Note: the PDK is modified. The flow below ran on ASAP7 with modified .lib files, in which the cells' delays, pin capacitances and power were randomly rescaled. The results are therefore not those of the original ASAP7. The other PDK files (.lef, .gds, wire RC) are unchanged.

File: src/rtl/bnn_layer_seq.sv
// BNN inference sequencer: image load, then each layer engine in turn.
// Carries a per-stage watchdog, an abort path and an optional continuous mode.
module bnn_layer_seq #(
  parameter int NUM_LAYERS = 3,
  parameter int TIMEOUT    = 0,
  parameter int CONTINUOUS = 0,
  localparam int LIDX_W    = (NUM_LAYERS > 1) ? $clog2(NUM_LAYERS) : 1,
  localparam int WD_W      = (TIMEOUT > 0) ? $clog2(TIMEOUT + 1) : 1
) (
  input  logic                  clk,
  input  logic                  rst_n,
  input  logic                  mode,
  input  logic                  abort,
  input  logic                  load_done,
  input  logic [NUM_LAYERS-1:0] layer_done,
  output logic [2:0]            state,
  output logic [LIDX_W-1:0]     layer_idx,
  output logic [NUM_LAYERS-1:0] layer_en,
  output logic [NUM_LAYERS-1:0] layer_start,
  output logic                  busy,
  output logic                  infer_done,
  output logic                  timeout_err
);

  typedef enum logic [2:0] {
    S_IDLE = 3'd0,
    S_LOAD = 3'd1,
    S_RUN  = 3'd2,
    S_DONE = 3'd3,
    S_ERR  = 3'd4
  } state_t;

  localparam logic [WD_W-1:0] WD_LAST =
    WD_W'((TIMEOUT > 0) ? TIMEOUT - 1 : 0);
  localparam logic [LIDX_W-1:0] IDX_LAST =
    LIDX_W'(NUM_LAYERS - 1);

  state_t              st_q, st_d;
  logic [LIDX_W-1:0]   idx_q, idx_d;
  logic [WD_W-1:0]     wd_q, wd_d;
  logic                start_q, start_d;
  logic [NUM_LAYERS-1:0] sel;
  logic                cur_done;
  logic                last;
  logic                wd_exp;

  // Only the active layer's done bit can advance the sequence.
  assign sel      = NUM_LAYERS'(1) << idx_q;
  assign cur_done = |(layer_done & sel);
  assign last     = (idx_q == IDX_LAST);
  assign wd_exp   = (TIMEOUT != 0) && (wd_q == WD_LAST);

  always_ff @(posedge clk or negedge rst_n) begin
    if (!rst_n) begin
      st_q    <= S_IDLE;
      idx_q   <= '0;
      wd_q    <= '0;
      start_q <= 1'b0;
    end else begin
      st_q    <= st_d;
      idx_q   <= idx_d;
      wd_q    <= wd_d;
      start_q <= start_d;
    end
  end

  always_comb begin
    st_d = st_q;
    unique case (st_q)
      S_IDLE: if (mode) st_d = S_LOAD;
      S_LOAD: begin
        if (abort)          st_d = S_IDLE;
        else if (load_done) st_d = S_RUN;
        else if (wd_exp)    st_d = S_ERR;
      end
      S_RUN: begin
        if (abort)         st_d = S_IDLE;
        else if (cur_done) st_d = last ? S_DONE : S_RUN;
        else if (wd_exp)   st_d = S_ERR;
      end
      S_DONE: begin
        if (!abort && (CONTINUOUS != 0) && mode) st_d = S_LOAD;
        else                                     st_d = S_IDLE;
      end
      S_ERR: if (!mode || abort) st_d = S_IDLE;
      default: st_d = S_IDLE;
    endcase
  end

  // Layer index and watchdog restart on every stage entry.
  always_comb begin
    idx_d   = '0;
    wd_d    = '0;
    start_d = 1'b0;
    if (st_d == S_RUN) begin
      if (st_q != S_RUN) begin
        start_d = 1'b1;
      end else if (cur_done) begin
        idx_d   = idx_q + LIDX_W'(1);
        start_d = 1'b1;
      end else begin
        idx_d = idx_q;
        wd_d  = wd_q + WD_W'(1);
      end
    end else if (st_q == S_LOAD && st_d == S_LOAD) begin
      wd_d = wd_q + WD_W'(1);
    end
  end

  always_comb begin
    state       = st_q;
    layer_idx   = '0;
    layer_en    = '0;
    layer_start = '0;
    busy        = 1'b0;
    infer_done  = 1'b0;
    timeout_err = 1'b0;
    unique case (st_q)
      S_LOAD: busy = 1'b1;
      S_RUN: begin
        busy        = 1'b1;
        layer_idx   = idx_q;
        layer_en    = sel;
        layer_start = start_q ? sel : '0;
      end
      S_DONE: begin
        busy       = 1'b1;
        infer_done = 1'b1;
      end
      S_ERR:   timeout_err = 1'b1;
      default: ;
    endcase
  end

endmodule

File: config.mk
export PLATFORM = asap7
export DESIGN_NAME = bnn_layer_seq
export DESIGN_NICKNAME = d
export VERILOG_FILES = /design/src/rtl/bnn_layer_seq.sv
export SDC_FILE = /design/constraint.sdc
export NUM_CORES = 1
export LEC_CHECK = 0
export BUFFER_PORTS_ARGS = -buffer_cell BUFx2_ASAP7_75t_R
export CAP_MARGIN = 20
export CORE_MARGIN = 1.2
export CORE_UTILIZATION = 30
export CORNER = WC
export DETAILED_ROUTE_END_ITERATION = 7
export PLACE_DENSITY = 0.65
export SYNTH_ARGS = -nofsm -noshare
export SYNTH_HDL_FRONTEND = slang
export SYNTH_SLANG_ARGS = --single-unit
export WC_NLDM_LIB_FILES = /design/modified/asap7sc7p5t_AO_RVT_SS_nldm_211120.lib /design/modified/asap7sc7p5t_INVBUF_RVT_SS_nldm_220122.lib /design/modified/asap7sc7p5t_OA_RVT_SS_nldm_211120.lib /design/modified/asap7sc7p5t_SIMPLE_RVT_SS_nldm_211120.lib /design/modified/asap7sc7p5t_SEQ_RVT_SS_nldm_220123.lib
File: constraint.sdc
# times in ps, capacitances in fF
create_clock -name clk -period 350 [get_ports clk]
set_input_delay 52.5 -clock clk [delete_from_list [all_inputs] [get_ports clk]]
set_output_delay 52.5 -clock clk [all_outputs]
set_load 5 [all_outputs]
File: asap7_excerpts/config.mk
# From asap7/config.mk (excerpt)
# A value set with ?= is a default, which the design's own settings replace.
export DONT_USE_CELLS          = *x1p*_ASAP7* *xp*_ASAP7*
export DONT_USE_CELLS          += SDF* ICG*
export PLACE_DENSITY ?= 0.60
export MIN_ROUTING_LAYER       ?= M2
export MIN_CLK_ROUTING_LAYER   ?= M4
export MAX_ROUTING_LAYER       ?= M7
File: asap7_excerpts/tech.lef
# From asap7/lef/asap7_tech_1x_201209.lef (excerpt)
LAYER M2
  TYPE ROUTING ;
  DIRECTION HORIZONTAL ;
  WIDTH 0.018 ;
  PITCH 0.045 0.036 ;
END M2
LAYER M3
  TYPE ROUTING ;
  DIRECTION VERTICAL ;
  PITCH 0.036 ;
  WIDTH 0.018 ;
END M3
LAYER M4
  TYPE ROUTING ;
  DIRECTION HORIZONTAL ;
  PITCH 0.048 ;
  WIDTH 0.024 ;
END M4
LAYER M5
  TYPE ROUTING ;
  DIRECTION VERTICAL ;
  PITCH 0.048 ;
  WIDTH 0.024 ;
END M5
LAYER M6
  TYPE ROUTING ;
  DIRECTION HORIZONTAL ;
  PITCH 0.064 ;
  WIDTH 0.032 ;
END M6
LAYER M7
  TYPE ROUTING ;
  DIRECTION VERTICAL ;
  PITCH 0.064 ;
  WIDTH 0.032 ;
  TYPE ROUTING ;
  DIRECTION VERTICAL ;
END M7
# From asap7/lef/asap7sc7p5t_28_R_1x_220121a.lef (excerpt)
SITE asap7sc7p5t
  CLASS CORE ;
  SIZE 0.054 BY 0.270 ;
END asap7sc7p5t
File: asap7_excerpts/setRC.tcl
# From asap7/setRC.tcl (excerpt)
# kohm/um and fF/um, for estimates until the routed wires are extracted.
set_layer_rc -layer M2 -resistance 4.62311E-02 -capacitance 1.84542E-01
set_layer_rc -layer M3 -resistance 3.63251E-02 -capacitance 1.53955E-01
set_layer_rc -layer M4 -resistance 2.03083E-02 -capacitance 1.89434E-01
set_layer_rc -layer M5 -resistance 1.93005E-02 -capacitance 1.71593E-01
set_layer_rc -layer M6 -resistance 1.18619E-02 -capacitance 1.76146E-01
set_layer_rc -layer M7 -resistance 1.25311E-02 -capacitance 1.47030E-01
set_wire_rc -signal -resistance 3.23151E-02 -capacitance 1.73323E-01
set_wire_rc -clock -resistance 5.13971E-02 -capacitance 1.44549E-01
File: asap7_excerpts/modified/cells.lib
/* modified .lib (not the original values) */
/* Excerpt of the modified library that the flow read. It holds, for a selection of cell families,
   the type with the most instances after synthesis of run 1. It also covers part of the worst setup
   path after layout of run 1. Delay tables are given for some arcs of that path, cut to the rows
   and columns near its slews and loads. Further tables are examples, with their first few index
   points only. All files have the units and conditions of the first. Everything else is left out.
   */
/* /design/modified/asap7sc7p5t_AO_RVT_SS_nldm_211120.lib (modified) */
library (asap7sc7p5t_AO_RVT_SS_nldm_211120) {
  delay_model : table_lookup;
  capacitive_load_unit (1,ff);
  leakage_power_unit : "1pW";
  time_unit : "1ps";
  voltage_unit : "1V";
  input_threshold_pct_fall : 50;
  input_threshold_pct_rise : 50;
  nom_voltage : 0.63;
  output_threshold_pct_fall : 50;
  output_threshold_pct_rise : 50;
  slew_lower_threshold_pct_fall : 10;
  slew_lower_threshold_pct_rise : 10;
  slew_upper_threshold_pct_fall : 90;
  slew_upper_threshold_pct_rise : 90;
  lu_table_template (delay_template_7x7_x1) {
    variable_1 : input_net_transition;
    variable_2 : total_output_net_capacitance;
  }
  cell (AO21x1_ASAP7_75t_R) {
    area : 0.08748;
    leakage_power () {
      value : 1850.86;
    }
    pin (Y) {
      direction : output;
      function : "(A1 * A2) + (B)";
      max_capacitance : 46.08;
      timing () {
        related_pin : "A1";
        timing_sense : positive_unate;
        timing_type : combinational;
        cell_rise (delay_template_7x7_x1) {
          index_1 ("5, 10, 20");
          index_2 ("0.72, 1.44");
          values ( \
            "13.9823, 16.9577", \
            "14.6978, 17.675", \
            "16.0818, 19.0394" \
          );
        }
      }
    }
    pin (A1) {
      direction : input;
      capacitance : 0.509361;
      rise_capacitance : 0.509361;
      fall_capacitance : 0.501989;
    }
    pin (A2) {
      direction : input;
      capacitance : 0.522969;
      rise_capacitance : 0.522734;
      fall_capacitance : 0.522969;
    }
    pin (B) {
      direction : input;
      capacitance : 0.52385;
      rise_capacitance : 0.520088;
      fall_capacitance : 0.52385;
    }
  }
}
/* /design/modified/asap7sc7p5t_INVBUF_RVT_SS_nldm_220122.lib (modified) */
library (asap7sc7p5t_INVBUF_RVT_SS_nldm_211120) {
  lu_table_template (delay_template_7x7_x1) {
    variable_1 : input_net_transition;
    variable_2 : total_output_net_capacitance;
  }
  cell (BUFx2_ASAP7_75t_R) {
    area : 0.0729;
    leakage_power () {
      value : 2244.22;
    }
    pin (Y) {
      direction : output;
      function : "A";
      max_capacitance : 92.16;
      timing () {
        related_pin : "A";
        timing_sense : positive_unate;
        timing_type : combinational;
        cell_rise (delay_template_7x7_x1) {
          index_1 ("5, 10");
          index_2 ("1.44, 2.88, 5.76, 11.52");
          values ( \
            "14.8883, 18.1199, 24.0129, 35.4089", \
            "16.0456, 19.2916, 25.1239, 36.5698" \
          );
        }
      }
    }
    pin (A) {
      direction : input;
      capacitance : 0.47611;
      rise_capacitance : 0.47611;
      fall_capacitance : 0.475992;
    }
  }
  cell (INVx1_ASAP7_75t_R) {
    area : 0.04374;
    leakage_power () {
      value : 862.733;
    }
    pin (Y) {
      direction : output;
      function : "!A";
      max_capacitance : 46.08;
      timing () {
        related_pin : "A";
        timing_sense : negative_unate;
        timing_type : combinational;
        cell_fall (delay_template_7x7_x1) {
          index_1 ("20, 40, 80, 160");
          index_2 ("0.72, 1.44, 2.88, 5.76");
          values ( \
            "12.3888, 16.0548, 22.5606, 35.5439", \
            "16.7055, 21.8862, 29.6895, 42.6614", \
            "22.5289, 29.9971, 40.9459, 57.0499", \
            "30.4865, 40.7989, 55.8859, 78.7451" \
          );
        }
      }
    }
    pin (A) {
      direction : input;
      capacitance : 0.451437;
      rise_capacitance : 0.451437;
      fall_capacitance : 0.450927;
    }
  }
}
/* /design/modified/asap7sc7p5t_OA_RVT_SS_nldm_211120.lib (modified) */
library (asap7sc7p5t_OA_RVT_SS_nldm_211120) {
  lu_table_template (delay_template_7x7_x1) {
    variable_1 : input_net_transition;
    variable_2 : total_output_net_capacitance;
  }
  power_lut_template (power_template_7x7_x1) {
    variable_1 : input_transition_time;
    variable_2 : total_output_net_capacitance;
  }
  cell (OA211x2_ASAP7_75t_R) {
    area : 0.11664;
    leakage_power () {
      value : 3322.19;
    }
    pin (Y) {
      direction : output;
      function : "(A1 * B * C) + (A2 * B * C)";
      max_capacitance : 92.16;
      timing () {
        related_pin : "A1";
        timing_sense : positive_unate;
        timing_type : combinational;
        cell_rise (delay_template_7x7_x1) {
          index_1 ("5, 10");
          index_2 ("1.44, 2.88");
          values ( \
            "37.4556, 43.9148", \
            "38.8292, 45.2726" \
          );
        }
      }
      internal_power () {
        related_pin : "C";
        when : "(!A1 * A2 * B)";
        rise_power (power_template_7x7_x1) {
          index_1 ("5, 10");
          index_2 ("1.44, 2.88, 5.76");
          values ( \
            "0.164393, 0.168701, 0.174826", \
            "0.16362, 0.16794, 0.174122" \
          );
        }
      }
    }
    pin (A1) {
      direction : input;
      capacitance : 0.447993;
      rise_capacitance : 0.445553;
      fall_capacitance : 0.447993;
    }
    pin (A2) {
      direction : input;
      capacitance : 0.476589;
      rise_capacitance : 0.476589;
      fall_capacitance : 0.476143;
    }
    pin (B) {
      direction : input;
      capacitance : 0.361293;
      rise_capacitance : 0.361293;
      fall_capacitance : 0.356336;
    }
    pin (C) {
      direction : input;
      capacitance : 0.371404;
      rise_capacitance : 0.371404;
      fall_capacitance : 0.364586;
    }
  }
}
/* /design/modified/asap7sc7p5t_SIMPLE_RVT_SS_nldm_211120.lib (modified) */
library (asap7sc7p5t_SIMPLE_RVT_SS_nldm_211120) {
  lu_table_template (delay_template_7x7_x1) {
    variable_1 : input_net_transition;
    variable_2 : total_output_net_capacitance;
  }
  power_lut_template (power_template_7x7_x1) {
    variable_1 : input_transition_time;
    variable_2 : total_output_net_capacitance;
  }
  cell (AND2x2_ASAP7_75t_R) {
    area : 0.08748;
    leakage_power () {
      value : 3319.94;
    }
    pin (Y) {
      direction : output;
      function : "(A * B)";
      max_capacitance : 92.16;
      timing () {
        related_pin : "B";
        timing_sense : positive_unate;
        timing_type : combinational;
        cell_rise (delay_template_7x7_x1) {
          index_1 ("10, 20, 40");
          index_2 ("1.44, 2.88, 5.76");
          values ( \
            "19.2674, 22.9608, 29.4479", \
            "21.3606, 25.0438, 31.5536", \
            "25.4504, 29.1186, 35.6142" \
          );
        }
      }
      internal_power () {
        related_pin : "B";
        rise_power (power_template_7x7_x1) {
          index_1 ("5, 10");
          index_2 ("1.44, 2.88, 5.76");
          values ( \
            "0.136071, 0.142, 0.147266", \
            "0.134407, 0.139943, 0.145353" \
          );
        }
      }
    }
    pin (A) {
      direction : input;
      capacitance : 0.384847;
      rise_capacitance : 0.384847;
      fall_capacitance : 0.375952;
    }
    pin (B) {
      direction : input;
      capacitance : 0.421734;
      rise_capacitance : 0.421304;
      fall_capacitance : 0.421734;
    }
  }
  cell (NOR2x1_ASAP7_75t_R) {
    area : 0.08748;
    leakage_power () {
      value : 1893.54;
    }
    pin (Y) {
      direction : output;
      function : "(!A * !B)";
      max_capacitance : 46.08;
      timing () {
        related_pin : "B";
        timing_sense : negative_unate;
        timing_type : combinational;
        cell_rise (delay_template_7x7_x1) {
          index_1 ("20, 40, 80");
          index_2 ("0.72, 1.44");
          values ( \
            "16.6789, 21.4596", \
            "20.6981, 27.1305", \
            "25.6705, 34.1305" \
          );
        }
      }
    }
    pin (A) {
      direction : input;
      capacitance : 0.770968;
      rise_capacitance : 0.748735;
      fall_capacitance : 0.770968;
    }
    pin (B) {
      direction : input;
      capacitance : 0.783636;
      rise_capacitance : 0.783636;
      fall_capacitance : 0.782223;
    }
  }
  cell (OR3x1_ASAP7_75t_R) {
    area : 0.08748;
    leakage_power () {
      value : 2343.39;
    }
    pin (Y) {
      direction : output;
      function : "(A) + (B) + (C)";
      max_capacitance : 46.08;
    }
    pin (A) {
      direction : input;
      capacitance : 0.477786;
      rise_capacitance : 0.477786;
      fall_capacitance : 0.477142;
    }
    pin (B) {
      direction : input;
      capacitance : 0.444486;
      rise_capacitance : 0.438749;
      fall_capacitance : 0.444486;
    }
    pin (C) {
      direction : input;
      capacitance : 0.444939;
      rise_capacitance : 0.437166;
      fall_capacitance : 0.444939;
    }
  }
  cell (OR4x1_ASAP7_75t_R) {
    area : 0.10206;
    pin (Y) {
      direction : output;
      function : "(A) + (B) + (C) + (D)";
      max_capacitance : 46.08;
      timing () {
        related_pin : "B";
        timing_sense : positive_unate;
        timing_type : combinational;
        cell_fall (delay_template_7x7_x1) {
          index_1 ("20, 40");
          index_2 ("1.44, 2.88");
          values ( \
            "45.0506, 52.3144", \
            "47.922, 55.2033" \
          );
        }
      }
    }
    pin (A) {
      direction : input;
      capacitance : 0.48197;
      rise_capacitance : 0.48197;
      fall_capacitance : 0.479518;
    }
    pin (B) {
      direction : input;
      capacitance : 0.443596;
      rise_capacitance : 0.438028;
      fall_capacitance : 0.443596;
    }
    pin (C) {
      direction : input;
      capacitance : 0.440092;
      rise_capacitance : 0.433214;
      fall_capacitance : 0.440092;
    }
    pin (D) {
      direction : input;
      capacitance : 0.456703;
      rise_capacitance : 0.448303;
      fall_capacitance : 0.456703;
    }
  }
  cell (TIEHIx1_ASAP7_75t_R) {
    area : 0.04374;
    leakage_power () {
      value : 1.51222;
    }
    pin (H) {
      direction : output;
      function : "1";
    }
  }
}
/* /design/modified/asap7sc7p5t_SEQ_RVT_SS_nldm_220123.lib (modified) */
library (asap7sc7p5t_SEQ_RVT_SS_nldm_220123) {
  lu_table_template (delay_template_7x7) {
    variable_1 : input_net_transition;
    variable_2 : total_output_net_capacitance;
  }
  power_lut_template (passive_power_template_7x1) {
    variable_1 : input_transition_time;
  }
  cell (DFFASRHQNx1_ASAP7_75t_R) {
    area : 0.37908;
    leakage_power () {
      value : 7848.6;
    }
    pin (QN) {
      direction : output;
      function : "IQN";
      max_capacitance : 46.08;
      timing () {
        related_pin : "CLK";
        timing_sense : non_unate;
        timing_type : rising_edge;
        cell_rise (delay_template_7x7) {
          index_1 ("10, 20, 40");
          index_2 ("1.44, 2.88, 5.76");
          values ( \
            "83.6906, 96.8997, 118.767", \
            "87.3422, 100.553, 122.421", \
            "94.1257, 107.334, 129.209" \
          );
        }
      }
    }
    pin (CLK) {
      direction : input;
      capacitance : 0.516439;
      rise_capacitance : 0.516439;
      fall_capacitance : 0.515741;
      internal_power () {
        when : "(!D * !RESETN * !SETN * !QN)";
        rise_power (passive_power_template_7x1) {
          index_1 ("5, 10, 20");
          values ( \
            "0.305666, 0.303402, 0.299817" \
          );
        }
      }
    }
    pin (D) {
      direction : input;
      capacitance : 0.628095;
      rise_capacitance : 0.628095;
      fall_capacitance : 0.620815;
    }
    pin (RESETN) {
      direction : input;
      capacitance : 0.83779;
      rise_capacitance : 0.83779;
      fall_capacitance : 0.834269;
    }
    pin (SETN) {
      direction : input;
      capacitance : 1.22143;
      rise_capacitance : 1.22143;
      fall_capacitance : 1.22082;
    }
    ff (IQN,IQNN) {
      clear : "!SETN";
      clocked_on : "CLK";
      next_state : "!D";
      preset : "!RESETN";
    }
  }
}
The following results are with the modified .lib, not the original.
# After elaboration in Yosys (flattened, before gate mapping)
# Cells that the tools add are included.
# totals
regBits	6
input_bits	8
out_inout_bits	14
# op_classes
n_addsub	1
eq_ne	8
shifts	1
n_mux	21
bitwise_logic	1
reduce_logical	5
# op_table
cell	count
two-way mux 3 bit	9
case mux 3 bit (4 select lines)	1
== test 3 x 2 -> 1 bit (second input constant)	3
two-way mux 2 bit	4
two-way mux 1 bit	7
!= test 3 x 2 -> 1 bit (second input constant)	2
OR reduction 3 bit	2
bitwise AND 3 bit	1
== test 3 x 1 -> 1 bit (second input constant)	1
== test 3 bit (second input constant)	1
zero test 3 bit	1
<< shifter 1 x 2 -> 3 bit (first input constant)	1
adder 2 x 1 -> 2 bit (second input constant)	1
== test 2 bit (second input constant)	1
zero test 1 bit	1
logical OR 1 bit	1

# Depth between registers and ports, before layout
# Gate-level depths: netlist of run 1.
# logic_depth
depth_word	8
ltp_mapped	6
ltp_nobuf	4

# Least setup slack after synthesis of run 1
# Ideal clock, no wire load.
# synth_path
path_kind	flip-flop to flip-flop
startpoint	register st_q[0], in the netlist state[0]
endpoint	register idx_q[0]
setup_ps	9.5
arrival_time_ps	322.9
required_time_ps	340.5
path_slack_ps	17.6
stages_incl_launch_ff	6
n_path_buf	1
period_less_slack_ps	332.4
path_cell_list	DFFASRHQNx1 -> INVx6 -> OR4x1 -> OA33x2 -> OA211x2 -> BUFx6f
# synth_between
elab_chain_cells	5
word_cells_on_any_way	16
cone_classes	eq/ne (6); mux (9); reduce/logical (1)
# synth_rtl
element	line	rtl
start, declared	38	state_t st_q, st_d;
start signal, assigned	60	st_q <= st_d;
two-way mux 3 bit, on equally long branches	78, 73	
two-way mux 3 bit, on equally long branches	77, 72	
case mux 3 bit (4 select lines)	69	unique case (st_q)
== test 3 x 2 -> 1 bit	95	if (st_d == S_RUN) begin
!= test 3 x 2 -> 1 bit (no line) / two-way mux 2 bit (equally long branches)	-	
end signal, assigned	61	idx_q <= idx_d;
end, declared	39	logic [LIDX_W-1:0] idx_q, idx_d;
# Parallel ways exist; a longest one is shown, timed or not.
# A chain may end at the register's enable or synchronous reset.

# Final worst setup path of run 1
# layout_path
startpoint	register idx_q[0]
endpoint	output layer_start[2]
# layout_between
elab_chain_cells	3
# layout_rtl
element	line	rtl
<< shifter 1 x 2 -> 3 bit	48	assign sel = NUM_LAYERS'(1) << idx_q;
two-way mux 3 bit	124	layer_start = start_q ? sel : '0;
two-way mux 3 bit	118	unique case (st_q)
end, declared	19	output logic [NUM_LAYERS-1:0] layer_start,
# No other way between the ends.

# Use of the excerpt's cells after synthesis of run 1
# synth_cells_by_type
cell_type	count	total_area_um2
AND2x2	8	0.700
INVx1	7	0.306
DFFASRHQNx1	6	2.274
OA211x2	4	0.467
BUFx2	3	0.219
AO21x1	2	0.175
NOR2x1	2	0.175
OR3x1	2	0.175
OR4x1	1	0.102
TIEHIx1	1	0.044
types not in the excerpt (10)	19	1.997
total	55	6.634

# Worst setup path after layout of run 1, arc by arc
# With extracted wires. A load is pins plus wire; the timer also models wire resistance, so a delay can differ from the table's value at that load.
# layout_path_start
path_kind	flip-flop to output port
launch_clk_at_ps	30.7
# layout_path_arcs
cell_type	arc	edges	wire_delay_in_ps	in_slew_ps	load_fF	cell_delay_ps
DFFASRHQNx1	CLK -> QN	rise -> rise	0.0	12.0	2.43	93.5
INVx1	A -> Y	rise -> fall	0.1	55.3	2.73	33.0
OR4x1	B -> Y	fall -> fall	0.2	37.2	2.29	51.7
NOR2x1	B -> Y	fall -> rise	0.2	28.6	0.98	20.4
AND2x2	B -> Y	rise -> rise	0.1	28.3	0.52	20.7
BUFx2	A -> Y	rise -> rise	0.0	8.1	5.17	23.2
# layout_path_end
arrival_time_ps	274.3
required_time_ps	297.5
path_slack_ps	23.2

The following results are with the modified .lib, not the original.
==> impl_metrics.toml, run 1 <==
[run_status]
outcome = "complete, no violations"

[floorplan]
coreArea_sq_um = 20.1
start_util = 0.331
num_rows = 16
fp.dieH_um = 7.10
io_pins = 22
die_area_sq_um = 50.4
die_w_um = 7.10

[clocking]
cts_tree = "done"
cts_max_level = 1
clock_sinks = 6
cts_root_buf = "BUFx2"
cts_buffer_depth = 2
clk_latency_ps = 31
clk_pin_slew_ps = 12
cts_setup_buffers = 0
hold_buffers = 0
cts_resized = 0
cts-buffers-inserted = 3

[finish]
final_cell_area_sq_um = 9.11
finalNetCount = 90
stdcell_count = 112
syn_to_final_growth_pct = 37.4
drive_gt1_frac = 0.563
final.fill_count = 126
n_antenna_cell = 0

[timing]
hold_viol = 0
finalHoldWorstSlack_ps = 8.72
fmax_ghz = 3.06
setup_tns_ps = 0
fin_crit_ps = 327
slew_headroom = 0.793
skew_ps = 1.62
period_share = 0.934
tightest_slew_ps = 66.4
setup_violations = 0
maxSlewViolCount = 0
rsz0062_at_grt = "no"

[synthesis]
synth_cells = 55
yosysTopAreaCellShare = 0.343
synth_area_per_cell_sq_um = 0.121
yosys.area.top_type = "DFFASRHQNx1"
yosysWarnings = 1
synth_area_sq_um = 6.63
ys_types = 20
synthTopCellsByArea = "DFFASRHQNx1 34%, AND2x2 11%, AND3x1 9.2%"
ys_seq_area_frac = 0.343
ys_seq_elements = 6

[placed_design]
place_inst = 109
port_buffers = 21
gp_congestion = 0.491
dp_hpwl_um = 117
post_dp_cell_area_sq_um = 8.89

[worst_setup_path]
crit_fanout = 5
crit_chain = "INVx1, OR4x1, NOR2x1, AND2x2, BUFx2"
path_delay_family = "flip-flops"
crit_buf_inv = 2
startpoint = "idx_q[0]$_DFFE_PN0P_"
cp_slowest_stage_delay_ps = 93
crit_arrival_ps = 274
crit_type = "reg2out"
crit_path_top_delay_cell = "DFFASRHQNx1"
cp-end-kind = "output pin"
timing.rr.start = "idx_q[0]$_DFFE_PN0P_"
crit_required_ps = 298
critPathLaunchType = "flip-flop"

[route]
vias = 568
drc = 0
wirelength_um = 136
vias_per_cell = 5.07
ant_nets = 0
firstDrtPassIters = 2
wl_per_cell_um = 1.21
drtIter0Drc = 7

[grt]
grtUsageTotal = 0.0378
grt_pass1_wl_um = 229
grt_pass1_vias = 539
grt_overflow = 0
grt_start_max_net_pins = 9

[power_and_ir_drop]
total_power_mw = 0.0458
peakVddDrop_mv = 1.58
leakage_nw = 155
power.density_nw_per_um2 = 5020

[flow_run]
drv_cap = 0

[worst_hold_path]
hp-class = "in2async"
==> final cells by class <==
type                    instances  area (sq um)  area share
tie cells                       6         0.262      0.0288
flip-flops and latches          6          2.27       0.250
clock buffers                   3         0.219      0.0240
well taps                      32         0.933       0.102
repair buffers                 22          1.62       0.178
inverters                      10         0.539      0.0592
multi-input cells              33          3.27       0.358
==> synth_stat cells <==
| cell | count |
|---|---|
| AOI22x1 | 1 |
| BUFx6f | 2 |
| OA33x2 | 1 |
| INVx1 | 7 |
| AO21x1 | 2 |
| INVx6 | 1 |
| AND3x1 | 7 |
| TIEHIx1 | 1 |
| AND4x2 | 1 |
| NOR3x1 | 1 |
| AND2x2 | 8 |
| INVx2 | 2 |
| OR4x1 | 1 |
| BUFx2 | 3 |
| OR3x1 | 2 |
| OA211x2 | 4 |
| OR2x2 | 1 |
| NOR2x1 | 2 |
| DFFASRHQNx1 | 6 |
| OA21x2 | 2 |
==> logic make-up after synthesis <==
logic type / count (synthesis) / synth area share
other: 1 / 0.00659
flip-flops: 6 / 0.343
buffers and inverters: 15 / 0.158
AO/OA/AOI/OAI: 10 / 0.171
AND/OR/NAND/NOR: 23 / 0.321
==> routing by layer <==
| metal | part of all wire | up-vias | track usage | wire (um) |
|---|---|---|---|---|
| M1 | - | 225 | - | - |
| M2 | 0.37 | 284 | 0.0777 | 50 |
| M3 | 0.44 | 43 | 0.0621 | 60 |
| M4 | 0.081 | 16 | 0.0117 | 11 |
| M5 | 0.096 | 0 | 0.0376 | 13 |
| M6 | 0 | 0 | 0 | 0 |
| M7 | 0 | - | 0 | 0 |
==> through the flow <==
stage,worst slack [ps],util
after floorplan,17.6,-
after global placement,42.3,0.443
after detailed placement,36.6,0.443
after CTS,23.0,0.454
after global routing,12.7,0.454
final,23.2,0.454
==> worst reg2reg max path, stage delays in order, from the launching register on <==
cell	delay, ps
DFFASRHQNx1	93
INVx1	33
OR4x1	52
OA33x2	65
OA211x2	61
==> where the power goes <==
group	leakage [nW]	switching, mW	internal [mW]
clock	3.37	0.00556	0.00593
sequential	22.5	0.000545	0.0163
combinational	129	0.00991	0.00739
==> sequential cells by signal, indices dropped and copies added (netlist names) <==
| register | flops |
|---|---|
| idx_q | 2 |
| start_q | 1 |
| state | 3 |
==> layout by cell type (no fill, tap or decap) <==
cell type	count
OA211x2	4
TIEHIx1	6
AND2x2	8
NOR3x1	1
INVx2	2
AO21x1	2
AND4x2	1
DFFASRHQNx1	6
OR4x1	1
INVx1	7
OR3x1	2
BUFx3	1
AOI22x1	1
OA21x2	2
INVx6	1
OR2x2	1
NOR2x1	2
BUFx2	24
AND3x1	7
OA33x2	1
==> worst paths after layout <==
kind,endpoint,slack (ps),cells past startpoint
min in group clk,state[2]$_DFF_PN0_,31,2
min,idx_q[1]$_DFFE_PN0P_,9,1
min reg2reg,state[2]$_DFF_PN0_,112,3
max in group asynchronous,state[2]$_DFF_PN0_,326,1
max,layer_start[2],23,5
max reg2reg,idx_q[0]$_DFFE_PN0P_,35,4
(Power assumes the default switching activity.)
==> inputs of run 2 (changes only) <==
==> constraint.sdc (replaced) <==
# times in ps, capacitances in fF
create_clock -name clk -period 350 [get_ports clk]
set_input_delay 70 -clock clk [delete_from_list [all_inputs] [get_ports clk]]
set_output_delay 70 -clock clk [all_outputs]
set_load 5 [all_outputs]
The following results are with the modified .lib, not the original.
==> run 2 against run 1 <==
Flip-flop and latch count did not move. Final cell count rose by 2.7%. Routed wire length rose by 5.1%. Die area did not move. Critical path depth fell by 1. Sequential power barely moved. Maximum frequency fell by 0.53%.
==> impl_metrics.toml, run 2 (synthesis results as in run 1) <==
[run_status]
outcome = "complete, no violations"

[clocking]
clock_sinks = 6
cts_max_level = 1
hold_buffers = 0
cts_buffer_depth = 2
clk_latency_ps = 30
clk_pin_slew_ps = 11
cts_root_buf = "BUFx2"
cts_tree = "done"
cts-buffers-inserted = 3

[power_and_ir_drop]
leakage_nw = 164
power.density_nw_per_um2 = 4910
peakVddDrop_mv = 1.85

[flow_run]
drv_cap = 0

[worst_setup_path]
path_delay_family = "flip-flops"
startpoint = "idx_q[1]$_DFFE_PN0P_"
crit_required_ps = 280
cp_slowest_stage_delay_ps = 105
crit_arrival_ps = 259
crit_buf_inv = 2
cp-end-kind = "output pin"
timing.rr.start = "state[0]$_DFF_PN0_"
crit_chain = "INVx1, NOR2x1, AND2x2, BUFx2"
crit_type = "reg2out"
crit_path_top_delay_cell = "DFFASRHQNx1"
critPathLaunchType = "flip-flop"
crit_fanout = 5

[grt]
grt_start_max_net_pins = 9
grt_overflow = 0
grtUsageTotal = 0.0362
grt_pass1_vias = 527
grt_pass1_wl_um = 228

[timing]
fin_crit_ps = 329
slew_headroom = 0.803
tightest_slew_ps = 63.0
maxSlewViolCount = 0
period_share = 0.939
hold_viol = 0
setup_tns_ps = 0
fmax_ghz = 3.04
skew_ps = 1.39
setup_violations = 0
rsz0062_at_grt = "no"

[finish]
drive_gt1_frac = 0.590
syn_to_final_growth_pct = 41.5
final_common_cell = "BUFx2"
final_cell_area_sq_um = 9.39
largest_reg_flops = 3
final.fill_count = 118
finalNetCount = 93
n_antenna_cell = 0
final_cell_mix = "24 x BUFx2, 8 x AND2x2, 7 x AND3x1"

[floorplan]
num_rows = 16
die_w_um = 7.10
start_util = 0.331
die_area_sq_um = 50.4
coreArea_sq_um = 20.1
fp.dieH_um = 7.10
io_pins = 22

[placed_design]
post_dp_cell_area_sq_um = 8.89
port_buffers = 21
gp_congestion = 0.468
dp_hpwl_um = 119

[route]
wirelength_um = 143
vias_per_cell = 5.09
vias = 585
drtIter0Drc = 20
wl_per_cell_um = 1.24
ant_nets = 0
firstDrtPassIters = 2
drc = 0

[worst_hold_path]
hp-class = "in2async"
run 2: cell types whose count changed in the layout (fill, tap and decap cells not counted):
cell	change
BUFx3	+3
INVx1	-1
INVx2	+1
run 2: area by class of cell:
class | count | area [sq um] | area share
clock buffer | 3 | 0.219 | 0.0233
inverter | 10 | 0.554 | 0.0590
multi-input combinational | 33 | 3.27 | 0.348
sequential | 6 | 2.27 | 0.242
tap | 32 | 0.933 | 0.0994
tie | 6 | 0.262 | 0.0280
timing repair buffer | 25 | 1.88 | 0.200
run 2: what timing repair did:
action                     in CTS  in global routing
setup buffers                   0                  3
resized for setup               0                  1
setup endpoints to repair       0                  3
hold endpoints to repair        0                  0
run 2: power by group:
group | internal (mW) | switching [mW] | total [mW]
clock network | 0.00592 | 0.00530 | 0.0112
registers | 0.0163 | 0.000251 | 0.0166
logic | 0.00770 | 0.0104 | 0.0183
run 2: final timing paths:
check / end / slack, ps / cells after the start
hold reg to reg: state[2]$_DFF_PN0_ / 110 / 3
hold / removal: idx_q[1]$_DFFE_PN0P_ / 27 / 1
max in group asynchronous: state[2]$_DFF_PN0_ / 308 / 1
setup / recovery: layer_start[0] / 21 / 4
min in group clk: state[2]$_DFF_PN0_ / 50 / 2
setup reg to reg: idx_q[0]$_DFFE_PN0P_ / 49 / 5
run 2: stage by stage:
step / utilization / power, mW / instances / worst slack (ps) / hold WS, ps
after floorplan: - / 0.0306 / 60 / 6.46 / 42.3
after global placement: 0.443 / 0.0347 / 109 / 31.7 / 60.4
after detailed placement: 0.443 / 0.0347 / 109 / 32.8 / 60.5
after CTS: 0.454 / 0.0461 / 112 / 2.00 / 26.9
after global routing: 0.468 / 0.0482 / 115 / 9.32 / 26.0
final: 0.468 / 0.0461 / 115 / 21.5 / 27.2
run 2: worst register-to-register path, delay by kind of cell (launching register included):
kind,cells,stage delay [ps]
compound gates,2,128
flops,1,75
simple gates,1,52
buf+inv,2,35
run 2: per-layer routing:
layer	wire (um)	part of all wire	GRT usage	vias to the layer above
M2	55	0.38	0.0768	303
M1	-	-	-	231
M6	0	0	0	0
M3	64	0.45	0.0590	39
M5	11	0.077	0.0316	0
M7	0	0	0	-
M4	11	0.077	0.0133	12
==> inputs of run 3 (changes only) <==
--- a/config.mk
+++ b/config.mk
@@ -5,13 +5,14 @@
 export SDC_FILE = /design/constraint.sdc
 export NUM_CORES = 1
 export LEC_CHECK = 0
+export ABC_AREA = 1
 export BUFFER_PORTS_ARGS = -buffer_cell BUFx2_ASAP7_75t_R
 export CAP_MARGIN = 20
 export CORE_MARGIN = 1.2
 export CORE_UTILIZATION = 30
 export CORNER = WC
 export DETAILED_ROUTE_END_ITERATION = 7
-export PLACE_DENSITY = 0.65
+export PLACE_DENSITY = 0.63
 export SYNTH_ARGS = -nofsm -noshare
 export SYNTH_HDL_FRONTEND = slang
 export SYNTH_SLANG_ARGS = --single-unit
The following results are with the modified .lib, not the original.
==> run 3 against run 2 <==
Clock skew about the same. Critical path depth increased by 2. Flip-flop and latch count stayed put. Non-clock buffer count is 1 higher. Via count grew 3.8%. Combinational power increased by 18%. Register-to-register slack better by 6 ps. Worst setup slack improved by 5.1 ps. Power is 9.8% higher. Sequential share of layout area fell by 3.8 points. First-iteration DRC count fell by 40%. Global-route usage decreased by 0.26 points. Critical path type unchanged. Largest cell class unchanged.
==> impl_metrics.toml, run 3 <==
[worst_setup_path]
r2r_cells = 9
crit_chain = "BUFx3, INVx5, AND3x1, AND2x2, AND3x1, BUFx2"
timing.rr.start = "state[1]$_DFF_PN0_"
r2r_slack_ps = 55
r2r_end = "idx_q[1]$_DFFE_PN0P_"
crit_required_ps = 280
cp-end-kind = "output pin"
crit_type = "reg2out"
crit_fanout = 5
critPathLaunchType = "flip-flop"
cp_common_cell = "AND3x1"
cp_slowest_stage_delay_ps = 80
crit_path_top_delay_cell = "DFFASRHQNx1"
crit_arrival_ps = 253

[finish]
n_antenna_cell = 0
final_common_cell = "BUFx2"
syn_to_final_growth_pct = 35.0
final_util = 0.442
stdcell_count = 136
finalNetCount = 110
final_cell_mix = "24 x BUFx2, 15 x INVx1, 9 x NAND2x1, 8 x NAND3x1, 7 x AND3x1"
largest_reg_flops = 3
final_cell_area_sq_um = 11.1
drive_gt1_frac = 0.410

[clocking]
cts_tree = "done"
cts_setup_buffers = 0
clk_latency_ps = 31
hold_buffers = 0
clk_pin_slew_ps = 13
cts_resized = 0
cts_root_buf = "BUFx2"
clock_sinks = 6
cts_max_level = 1
cts-buffers-inserted = 3
cts_buffer_depth = 2

[synthesis]
yosys.area_share.simple = 0.460
synth.top_cells.by_count = "15 x INVx1, 9 x NAND2x1, 8 x NAND3x1"
synthArstFlopShare = 1.00
synth_xor_area_frac = 0
synth_compound_area_frac = 0.0690
synth_cells = 72
synth_ff_type = "DFFASRHQNx1"
synth_area_sq_um = 8.24
ys_seq_elements = 6
yosysTopAreaCellShare = 0.276
synth_area_per_cell_sq_um = 0.114
synthAdderAreaFrac = 0
synthTopCellsByArea = "DFFASRHQNx1 28%, NAND3x1 16%, NAND2x1 9.6%"
ys_seq_area_frac = 0.276
yosys.area.top_type = "DFFASRHQNx1"
ys_types = 21
synth_comb_area_leader = "simple AND/OR/NAND/NOR gates"
yosysWarnings = 1
yosysMostFrequentCell = "INVx1"

[power_and_ir_drop]
clockPowerShare = 0.237
power.switching_mw = 0.0198
combPwrFrac = 0.428
intPower_mw = 0.0307
p_seq_frac = 0.335
power.density_nw_per_um2 = 4550
leakage_nw = 172
peakVddDrop_mv = 2.14
netSwitchingFraction = 0.391

[floorplan]
coreArea_sq_um = 25.2
start_util = 0.327
num_rows = 18
die_w_um = 7.64
io_pins = 22
die_area_sq_um = 58.4
fp.dieH_um = 7.64

[placed_design]
place_ws_ps = 37.7
port_buffers = 21
post_dp_cell_area_sq_um = 10.7
gp_congestion = 0.447
place_inst = 131
dp_hpwl_um = 135

[route]
drtIter0Drc = 12
wirelength_um = 151
drc = 0
firstDrtPassIters = 2
wl_per_cell_um = 1.11
vias = 607
ant_nets = 0
vias_per_cell = 4.46

[timing]
setup_violations = 0
hold_viol = 0
slew_headroom = 0.730
maxSlewViolCount = 0
rsz0062_at_grt = "no"
tightest_slew_ps = 86.3
period_share = 0.924
fin_crit_ps = 323
skew_ps = 1.43
fmax_ghz = 3.09
fin_ws_ps = 26.6
setup_tns_ps = 0

[grt]
grt_pass1_wl_um = 251
grt_start_max_net_pins = 8
grtUsageTotal = 0.0337
grt_overflow = 0
grt_pass1_vias = 606

[worst_hold_path]
hp-class = "in2async"

[run_status]
outcome = "complete, no violations"

[flow_run]
drv_cap = 0
[run 3: worst max-delay path: cells and delay by family, from the launching register on]
family,cells,cell delay [ps]
AND/OR/NAND/NOR,3,86
flip-flops,1,80
buffers and inverters,3,55
[run 3: worst max-delay path by stage]
stage,from,to,slack (ps)
6_report,state[1]$_DFF_PN0_,layer_start[0],27
5_1_grt,state[1]$_DFF_PN0_,layer_start[0],17
4_1_cts,state[1]$_DFF_PN0_,layer_start[0],5
3_5_place_dp,state[1]$_DFF_PN0_,idx_q[1]$_DFFE_PN0P_,38
3_3_place_gp,state[1]$_DFF_PN0_,idx_q[0]$_DFFE_PN0P_,43
2_1_floorplan,state[1]$_DFF_PN0_,layer_start[1],13
[run 3: cells by family (layout without fill, tap and decap cells)]
family / after synthesis / count (layout)
buffers and inverters: 26 / 49
flip-flops: 6 / 6
AND/OR/NAND/NOR: 34 / 34
other: 1 / 6
AO/OA/AOI/OAI: 5 / 5
[run 3: area by class of cell]
class | instances | area [sq um]
fillers | 134 | 14.1
multi-input cells | 39 | 4.36
flip-flops and latches | 6 | 2.27
repair buffers | 26 | 1.97
well taps | 36 | 1.05
inverters | 20 | 0.991
tie cells | 6 | 0.262
clock buffers | 3 | 0.219
[run 3: power groups by stage]
stage          combinational (mW)  sequential [mW]  clock, mW
6_report                   0.0216           0.0170     0.0120
2_1_floorplan              0.0165           0.0176          0
4_1_cts                    0.0208           0.0174     0.0120
3_3_place_gp               0.0206           0.0176          0
5_1_grt                    0.0230           0.0170     0.0126
3_5_place_dp               0.0207           0.0176          0
[run 3: through the flow]
stage                     power, mW  hold slack [ps]
after floorplan              0.0341             42.3
after global placement       0.0381             61.1
after detailed placement     0.0383             61.2
after CTS                    0.0502             27.2
after global routing         0.0526             26.9
final                        0.0506             27.2
[run 3: layer usage]
metal | global-route usage | wire length (um) | vias to the layer above
M2 | 0.0769 | 60 | 299
M3 | 0.0583 | 70 | 32
M1 | - | - | 263
M5 | 0.0174 | 9 | 0
M7 | 0 | 0 | -
M6 | 0 | 0 | 0
M4 | 0.0134 | 11 | 13
